===== src/rtl/rpm_counter.sv =====
// Hall-sensor RPM measurement: synchronise, debounce, count rising edges per gate
// window, then convert count*60/PULSES_PER_REV with a shift-add multiply and restoring divide.
module rpm_counter #(
  parameter int unsigned SYNC_STAGES     = 2,
  parameter int unsigned DEBOUNCE_CYCLES = 1000,
  parameter int unsigned PULSES_PER_REV  = 1,
  parameter int unsigned CNT_W           = 16,
  localparam int unsigned RPM_W          = CNT_W + 6
) (
  input  logic             clk,
  input  logic             rst,
  input  logic             hall_in,
  input  logic             gate_tick,
  output logic [RPM_W-1:0] rpm,
  output logic             rpm_valid,
  output logic             rpm_sat,
  output logic             busy,
  output logic             missed_tick
);

  localparam int unsigned DB_W   = (DEBOUNCE_CYCLES > 1) ? $clog2(DEBOUNCE_CYCLES) : 1;
  localparam int unsigned DIV_CW = $clog2(RPM_W);

  localparam logic [DB_W-1:0]   DB_LAST  = DB_W'(DEBOUNCE_CYCLES - 1);
  localparam logic [DIV_CW-1:0] DIV_LAST = DIV_CW'(RPM_W - 1);
  localparam logic [CNT_W-1:0]  CNT_MAX  = '1;
  localparam logic [RPM_W:0]    DIVISOR  = (RPM_W + 1)'(PULSES_PER_REV);

  typedef enum logic [1:0] {S_IDLE, S_MUL, S_DIV, S_DONE} state_t;

  state_t                  state_q, state_d;
  logic [SYNC_STAGES-1:0]  sync_q, sync_d;
  logic [DB_W-1:0]         db_cnt_q, db_cnt_d;
  logic                    hall_db_q, hall_db_d;
  logic                    hall_db_prev_q, hall_db_prev_d;
  logic [CNT_W-1:0]        edge_cnt_q, edge_cnt_d;
  logic                    win_sat_q, win_sat_d;
  logic [CNT_W-1:0]        snap_q, snap_d;
  logic                    snap_sat_q, snap_sat_d;
  logic [RPM_W-1:0]        quo_q, quo_d;
  logic [RPM_W-1:0]        rem_q, rem_d;
  logic [DIV_CW-1:0]       div_cnt_q, div_cnt_d;
  logic [RPM_W-1:0]        rpm_q, rpm_d;
  logic                    rpm_valid_q, rpm_valid_d;
  logic                    rpm_sat_q, rpm_sat_d;
  logic                    busy_q, busy_d;
  logic                    missed_q, missed_d;

  logic                    hall_s;
  logic                    rise_c;
  logic                    qbit_c;
  logic [RPM_W:0]          rem_shift_c;

  assign hall_s = sync_q[SYNC_STAGES-1];
  assign rise_c = hall_db_q & ~hall_db_prev_q;

  // State register and all datapath flops
  always_ff @(posedge clk or posedge rst) begin
    if (rst) begin
      state_q        <= S_IDLE;
      sync_q         <= '0;
      db_cnt_q       <= '0;
      hall_db_q      <= 1'b0;
      hall_db_prev_q <= 1'b0;
      edge_cnt_q     <= '0;
      win_sat_q      <= 1'b0;
      snap_q         <= '0;
      snap_sat_q     <= 1'b0;
      quo_q          <= '0;
      rem_q          <= '0;
      div_cnt_q      <= '0;
      rpm_q          <= '0;
      rpm_valid_q    <= 1'b0;
      rpm_sat_q      <= 1'b0;
      busy_q         <= 1'b0;
      missed_q       <= 1'b0;
    end else begin
      state_q        <= state_d;
      sync_q         <= sync_d;
      db_cnt_q       <= db_cnt_d;
      hall_db_q      <= hall_db_d;
      hall_db_prev_q <= hall_db_prev_d;
      edge_cnt_q     <= edge_cnt_d;
      win_sat_q      <= win_sat_d;
      snap_q         <= snap_d;
      snap_sat_q     <= snap_sat_d;
      quo_q          <= quo_d;
      rem_q          <= rem_d;
      div_cnt_q      <= div_cnt_d;
      rpm_q          <= rpm_d;
      rpm_valid_q    <= rpm_valid_d;
      rpm_sat_q      <= rpm_sat_d;
      busy_q         <= busy_d;
      missed_q       <= missed_d;
    end
  end

  // Next-state, window counting and conversion datapath
  always_comb begin
    state_d        = state_q;
    sync_d         = {sync_q[SYNC_STAGES-2:0], hall_in};
    db_cnt_d       = db_cnt_q;
    hall_db_d      = hall_db_q;
    hall_db_prev_d = hall_db_q;
    edge_cnt_d     = edge_cnt_q;
    win_sat_d      = win_sat_q;
    snap_d         = snap_q;
    snap_sat_d     = snap_sat_q;
    quo_d          = quo_q;
    rem_d          = rem_q;
    div_cnt_d      = div_cnt_q;
    rpm_d          = rpm_q;
    rpm_valid_d    = 1'b0;
    rpm_sat_d      = rpm_sat_q;
    missed_d       = missed_q;
    qbit_c         = 1'b0;
    rem_shift_c    = {rem_q, quo_q[RPM_W-1]};

    // Level only changes after DEBOUNCE_CYCLES consecutive differing samples
    if (hall_s == hall_db_q) begin
      db_cnt_d = '0;
    end else if (db_cnt_q == DB_LAST) begin
      hall_db_d = hall_s;
      db_cnt_d  = '0;
    end else begin
      db_cnt_d = db_cnt_q + DB_W'(1);
    end

    // An edge coinciding with the tick opens the new window
    if (gate_tick) begin
      edge_cnt_d = rise_c ? CNT_W'(1) : '0;
      win_sat_d  = 1'b0;
    end else if (rise_c) begin
      if (edge_cnt_q == CNT_MAX) win_sat_d = 1'b1;
      else                       edge_cnt_d = edge_cnt_q + CNT_W'(1);
    end

    if (gate_tick && (state_q != S_IDLE)) missed_d = 1'b1;

    case (state_q)
      S_IDLE: begin
        if (gate_tick) begin
          snap_d     = edge_cnt_q;
          snap_sat_d = win_sat_q;
          state_d    = S_MUL;
        end
      end
      S_MUL: begin
        quo_d     = (RPM_W'(snap_q) << 6) - (RPM_W'(snap_q) << 2);
        rem_d     = '0;
        div_cnt_d = '0;
        state_d   = S_DIV;
      end
      S_DIV: begin
        if (rem_shift_c >= DIVISOR) begin
          qbit_c = 1'b1;
          rem_d  = RPM_W'(rem_shift_c - DIVISOR);
        end else begin
          rem_d  = RPM_W'(rem_shift_c);
        end
        quo_d = {quo_q[RPM_W-2:0], qbit_c};
        if (div_cnt_q == DIV_LAST) begin
          rpm_d       = quo_d;
          rpm_sat_d   = snap_sat_q;
          rpm_valid_d = 1'b1;
          state_d     = S_DONE;
        end else begin
          div_cnt_d = div_cnt_q + DIV_CW'(1);
        end
      end
      S_DONE:  state_d = S_IDLE;
      default: state_d = S_IDLE;
    endcase

    busy_d = (state_d != S_IDLE);
  end

  assign rpm         = rpm_q;
  assign rpm_valid   = rpm_valid_q;
  assign rpm_sat     = rpm_sat_q;
  assign busy        = busy_q;
  assign missed_tick = missed_q;

endmodule


===== config.mk =====
export PLATFORM = asap7
export DESIGN_NAME = rpm_counter
export DESIGN_NICKNAME = d
export VERILOG_FILES = /design/src/rtl/rpm_counter.sv
export SDC_FILE = /design/constraint.sdc
export NUM_CORES = 1
export LEC_CHECK = 0
export BUFFER_PORTS_ARGS = -buffer_cell BUFx2_ASAP7_75t_R
export CORE_MARGIN = 1.5
export CORE_UTILIZATION = 55
export CORNER = TC
export DETAILED_ROUTE_END_ITERATION = 16
export PLACE_DENSITY = 0.77
export SKIP_LAST_GASP = 1
export SLEW_MARGIN = 25
export SYNTH_ARGS = -nofsm -noshare
export SYNTH_HDL_FRONTEND = slang
export SYNTH_SLANG_ARGS = --single-unit

===== constraint.sdc =====
# times in ps, capacitances in fF
create_clock -name clk -period 490 [get_ports clk]
set_input_delay 147 -clock clk [delete_from_list [all_inputs] [get_ports clk]]
set_output_delay 147 -clock clk [all_outputs]
set_load 1 [all_outputs]

==> results of run 1 <==
==> state kept, by name, indices dropped and copies added (netlist names) <==
| signal | cells |
|---|---|
| snap_sat_q | 1 |
| rem_q | 22 |
| db_cnt_q | 10 |
| hall_db_prev_q | 1 |
| missed_tick | 1 |
| div_cnt_q | 5 |
| busy | 1 |
| state_q | 2 |
| rpm_valid | 1 |
| hall_db_prev_d | 1 |
| rpm | 22 |
| quo_q | 22 |
| rpm_sat | 1 |
| sync_q | 2 |
| snap_q | 16 |
| edge_cnt_q | 16 |
| win_sat_q | 1 |
==> power breakdown <==
part	internal (mW)	switching, mW	leakage (nW)
registers	0.340	0.113	19.4
logic	0.417	0.385	57.0
clock network	0.201	0.123	7.58
==> metal layers <==
| metal | global-route usage | part of all wire | wire length, um |
|---|---|---|---|
| M5 | 0.0168 | 0.014 | 25 |
| M3 | 0.161 | 0.51 | 926 |
| M2 | 0.187 | 0.39 | 695 |
| M6 | 0 | 0 | 0 |
| M4 | 0.0214 | 0.086 | 155 |
| M7 | 0 | 0 | 0 |
==> worst max-delay path, cell delays in order, from the launching register on <==
cell	delay, ps
DFFASRHQNx1	86
OR4x1	60
OR5x1	70
OR4x1	47
NAND2x1	52
OR5x1	48
XNOR2x2	38
NOR2x1	10
==> cells in the final DEF, fill, tap and decap left out, drive strengths merged, types with 2 or more instances in the layout <==
cell type	n
AND2	31
AOI211	2
OA21	53
AO221	11
OR2	17
OR3	31
AND5	6
OA211	24
AOI22	2
OR4	15
AO22	5
AND3	43
NAND3	2
AND4	7
AOI21	10
BUF	64
AO32	5
OAI22	12
DFFASRHQN	125
AO21	28
XOR2	20
NOR2	18
NAND2	71
TIEHI	125
OR5	2
INV	90
XNOR2	30
OAI21	21
MAJ	7
==> path summary, 6_finish.rpt <==
path	startpoint	endpoint	slack (ps)	depth (start not counted)
worst max-delay path	edge_cnt_q[0]	edge_cnt_q[7]	59	7
worst min-delay path	sync_q[0]	sync_q[1]	47	1
worst max register to register	edge_cnt_q[0]	edge_cnt_q[7]	59	7
worst min register to register	sync_q[0]	sync_q[1]	47	1
max in group asynchronous	rst	rpm[7]	276	3
min in group asynchronous	rst	missed_tick	89	2
==> cell type report <==
| type | instances | area, um^2 | area share |
|---|---|---|---|
| clock buffer | 25 | 4.71 | 0.0394 |
| clock inverter | 7 | 0.569 | 0.00476 |
| inverter | 83 | 3.67 | 0.0308 |
| multi-input combinational | 478 | 51.5 | 0.431 |
| sequential | 125 | 47.4 | 0.397 |
| tap | 100 | 2.92 | 0.0244 |
| tie | 125 | 5.47 | 0.0458 |
| timing repair buffer | 39 | 3.16 | 0.0265 |
==> cell families (layout without fill, tap and decap cells) <==
group | after synthesis | count (layout)
other cells | 1 | 125
flops | 125 | 125
xor+xnor | 50 | 50
fa+ha+maj | 8 | 8
buf+inv | 122 | 154
compound gates | 176 | 176
simple gates | 244 | 244
==> impl_metrics.csv, run 1 <==
group,metric,value,unit
floorplan,boundaryPins,30,
synth,yosys.area_share.simple,0.211,
synth,yosysUniqueCellTypes,40,
cts,h-tree-depth,4,
finish,drive_above_1_share,0.295,
synth,synth_seq_area_share,0.449,
cts,cts_resized,0,
status,status,"finished clean",
drt,drt_wl_total,1800,um
place,port_buffers,29,
synth,synth_adder_area_share,0.0106,
synth,synth_comb_area_leader,"simple AND/OR/NAND/NOR gates",
cts,path_clk_slew,14,ps
place,dp.cells,950,
worst_setup_path,path_class,"flip-flop to flip-flop",
min_path,hold_path.class,"flip-flop to flip-flop",
floorplan,coreArea,187,um^2
synth,synthFlopType,"DFFASRHQNx1",
worst_setup_path,crit_path_start_kind,"flip-flop",
finish,area_delta_synth_final,13.1,%
synth,yosys-top-cells-area,"DFFASRHQNx1, NAND2x1, OA21x2",
floorplan,die_y,16.9,um
floorplan,dieArea,284,um^2
power,ir_drop,3900,uV
synth,syn_area,106,um^2
finish,fillers,930,
floorplan,die_w,16.9,um
synth,synth_top_area_share,0.449,
floorplan,num_rows,50,
global_routing,grt_max_degree,51,
drt,wl_per_cell,1.84,um
sta,max-slew-margin-rel,0.516,
place,post_dp_cell_area,114,um^2
sta,fin_ws,59.2,ps
synth,synthCells,726,
finish,antennaDiodeCount,0,
global_routing,grt_pass1_vias,6423,
synth,synth_common_cells,"DFFASRHQNx1, INVx1, NAND2x1",
synth,synth.avg_cell_area,0.145,um^2
power,power,1.58,mW
synth,yosys_warnings,1,
sta,holdWs,46.9,ps
worst_setup_path,path_max_fanout,13,
finish,fin_nets,874,
synth,post-synth-top-area-cell,"DFFASRHQNx1",
drt,ant_nets,0,
sta,period_needed,431,ps
worst_setup_path,worstPathArrival,497,ps
drt,detail_route.vias_per_cell,7.10,
synth,ys_seq_elements,125,
synth,synth_compound_area_frac,0.191,
cts,cts_setup_buffers,0,
sta,rsz0062_at_grt,"false",
flow_run,max_cap_violations,0,
cts,numCtsBuffers,17,
cts,numClockSinks,125,
sta,worst_pin_slew,155,ps
drt,drtPass1Iterations,4,
synth,synth_xor_area_frac,0.0763,
sta,tns,0,ps
place,dp_hpwl,1290,um
sta,max_freq,2320,MHz
global_routing,grt_pass1_wl,3010,um
finish,stdcell_area,119,um^2
sta,setup_violations,0,
finish,fin_util,0.640,
sta,slew_violations,0,
cts,worstSkewPairLatency,84,ps
synth,postSynth.asyncResetShare,1.00,
place,place_congestion,0.553,
power,power_density,13200,nW/um^2
global_routing,track_usage,0.0792,
sta,fin_skew,5.57,ps
drt,vias,6977,
worst_setup_path,endpoint_kind,"flip-flop",
sta,post-route-period-util,0.879,
cts,cts_tree,"done",
cts,clockBufferDepth,2,
power,p_leak,83.9,nW
place,dpl_worst_slack,61.9,ps
drt,first_iter_violations,219,
synth,synth.most_common_cell,"DFFASRHQNx1",
sta,hold_violations,0,
cts,holdBufCountCts,0,
worst_setup_path,cp.required,556,ps
drt,drc,0,
global_routing,grt-ovfl-total,0,
floorplan,initial_utilization,0.566,
cts,clockRootBuffer,"BUFx4",
finish,stdcell_count,982,
Note: power is estimated with default switching activity, not from simulation.
==> run 2: changes to the inputs <==
Settings changed: CORE_ASPECT_RATIO set to 0.7, CORE_MARGIN 1.5 to 0.75, CORE_UTILIZATION 55 to 56, PLACE_DENSITY 0.77 to 0.78.
==> run 2 against run 1 <==
Final area decreased by 0.42%. Clock-buffer cell count is 5 lower. Hold slack got worse by 0.096 ps. Routed wire length is 3.2% higher. Fmax up 2.1%. Clock power shrank 4%. Setup slack improved by 8.9 ps. Die area decreased by 18%. Utilization is 0.10 points higher.
==> impl_metrics.csv, run 2 (synthesis results as in run 1) <==
group,metric,value,unit
sta,period_needed,422,ps
min_path,min_from,"sync_q[0]",
worst_setup_path,crit_path_start_kind,"flip-flop",
cts,numClockSinks,125,
power,ir_drop,6020,uV
finish,final_cell_mix,"DFFASRHQNx1, TIEHIx1, INVx1, NAND2x1, OA21x2",
drt,wl_per_cell,1.92,um
finish,drive_above_1_share,0.296,
worst_setup_path,path_class,"flip-flop to flip-flop",
sta,max_freq,2370,MHz
drt,wl_m3,909,um
flow_run,max_cap_violations,0,
floorplan,num_rows,42,
sta,post-route-period-util,0.861,
cts,clockRootBuffer,"BUFx4",
sta,fin_ws,68.1,ps
min_path,hold_path.class,"flip-flop to flip-flop",
global_routing,grt_pass1_wl,3070,um
place,place_congestion,0.560,
place,dp_hpwl,1340,um
cts,numCtsBuffers,17,
cts,cts_setup_buffers,0,
finish,antennaDiodeCount,0,
sta,hold_violations,0,
floorplan,boundaryPins,30,
finish,fin_nets,875,
drt,wl_m4,222,um
floorplan,initial_utilization,0.569,
worst_setup_path,slowest_delay,85,ps
power,power_density,13200,nW/um^2
cts,cts_tree,"done",
cts,h-tree-depth,4,
worst_setup_path,cp.required,557,ps
drt,vias,7021,
worst_setup_path,worstPathArrival,488,ps
worst_setup_path,cp-startpoint,"edge_cnt_q[0]",
worst_setup_path,cp_cell_sequence,"OR4x1 -> OR5x1 -> OR4x1 -> NAND2x1 -> OR5x1 -> XNOR2x2 -> NOR2x1",
cts,path_clk_slew,15,ps
sta,worst_pin_slew,148,ps
drt,detail_route.vias_per_cell,7.26,
global_routing,grt_max_degree,52,
cts,holdBufCountCts,0,
sta,fin_skew,6.16,ps
sta,tns,0,ps
cts,clockBufferDepth,2,
drt,drc,0,
finish,area_delta_synth_final,12.7,%
worst_setup_path,endpoint_kind,"flip-flop",
drt,wirelength_m2,704,um
floorplan,die_w,17.9,um
finish,fin_util,0.641,
sta,holdWs,46.8,ps
sta,max-slew-margin-rel,0.538,
status,status,"finished clean",
place,port_buffers,29,
place,dpl_worst_slack,68.9,ps
power,p_leak,83.5,nW
drt,drt_wl_total,1860,um
global_routing,grt_pass1_vias,6393,
drt,drtPass1Iterations,4,
sta,setup_violations,0,
global_routing,track_usage,0.102,
floorplan,dieArea,233,um^2
worst_setup_path,path_max_fanout,13,
floorplan,coreArea,186,um^2
drt,ant_nets,0,
worst_setup_path,critPathSlowestCell,"DFFASRHQNx1",
cts,worstSkewPairLatency,86,ps
floorplan,die_y,13.0,um
cts,cts_resized,0,
finish,fillers,889,
drt,first_iter_violations,175,
sta,slew_violations,0,
sta,rsz0062_at_grt,"false",
global_routing,grt-ovfl-total,0,
worst_setup_path,worst_r2r_startpoint,"edge_cnt_q[0]",
[run 2: changes by cell type in the layout (fill, tap and decap cells not counted)]
| cell | change |
|---|---|
| BUFx3 | +1 |
| BUFx2 | -2 |
| CKINVDCx5p33 | +1 |
| INVx3 | +3 |
| BUFx8 | +1 |
| BUFx10 | -4 |
| INVx4 | -2 |
| INVx5 | +3 |
[run 2: through the flow]
stage / total power, mW / cells / area [um^2]
after global placement: 1.25 / 935 / 114
after CTS: 1.57 / 967 / 119
after detailed placement: 1.26 / 935 / 114
final: 1.57 / 967 / 119
after global routing: 1.63 / 967 / 119
after floorplan: 1.18 / 850 / 111
[run 2: metal layers]
metal,vias up,share of wire,global-route usage
M4,27,0.12,0.0275
M3,447,0.49,0.198
M7,-,0,0
M5,0,0.012,0.0238
M1,2632,-,-
M6,0,0,0
M2,3915,0.38,0.254
[run 2: path summary, 6_finish.rpt]
kind | endpoint | slack (ps) | depth (start not counted)
min in group asynchronous | sync_q[0] | 82 | 2
min reg2reg | sync_q[1] | 47 | 1
max | edge_cnt_q[7] | 68 | 7
max reg2reg | edge_cnt_q[7] | 68 | 7
min | sync_q[1] | 47 | 1
max in group asynchronous | quo_q[18] | 290 | 3
[run 2: area by class of cell]
| type | instances | area, um^2 | share of cell area |
|---|---|---|---|
| multi-input combinational | 478 | 51.5 | 0.433 |
| inverter | 83 | 3.67 | 0.0309 |
| tap | 84 | 2.45 | 0.0206 |
| sequential | 125 | 47.4 | 0.399 |
| clock buffer | 20 | 3.92 | 0.0330 |
| tie | 125 | 5.47 | 0.0460 |
| timing repair buffer | 40 | 3.25 | 0.0273 |
| clock inverter | 12 | 1.24 | 0.0104 |
[run 2: power breakdown]
part	switching (mW)	internal, mW	total, mW
clock network	0.135	0.176	0.311
registers	0.111	0.340	0.451
logic	0.392	0.418	0.810
[run 2: worst max-delay path, delay by kind of cell (launching register included)]
family	cells	cell delay [ps]
xor+xnor	1	38
flops	1	85
simple gates	6	280
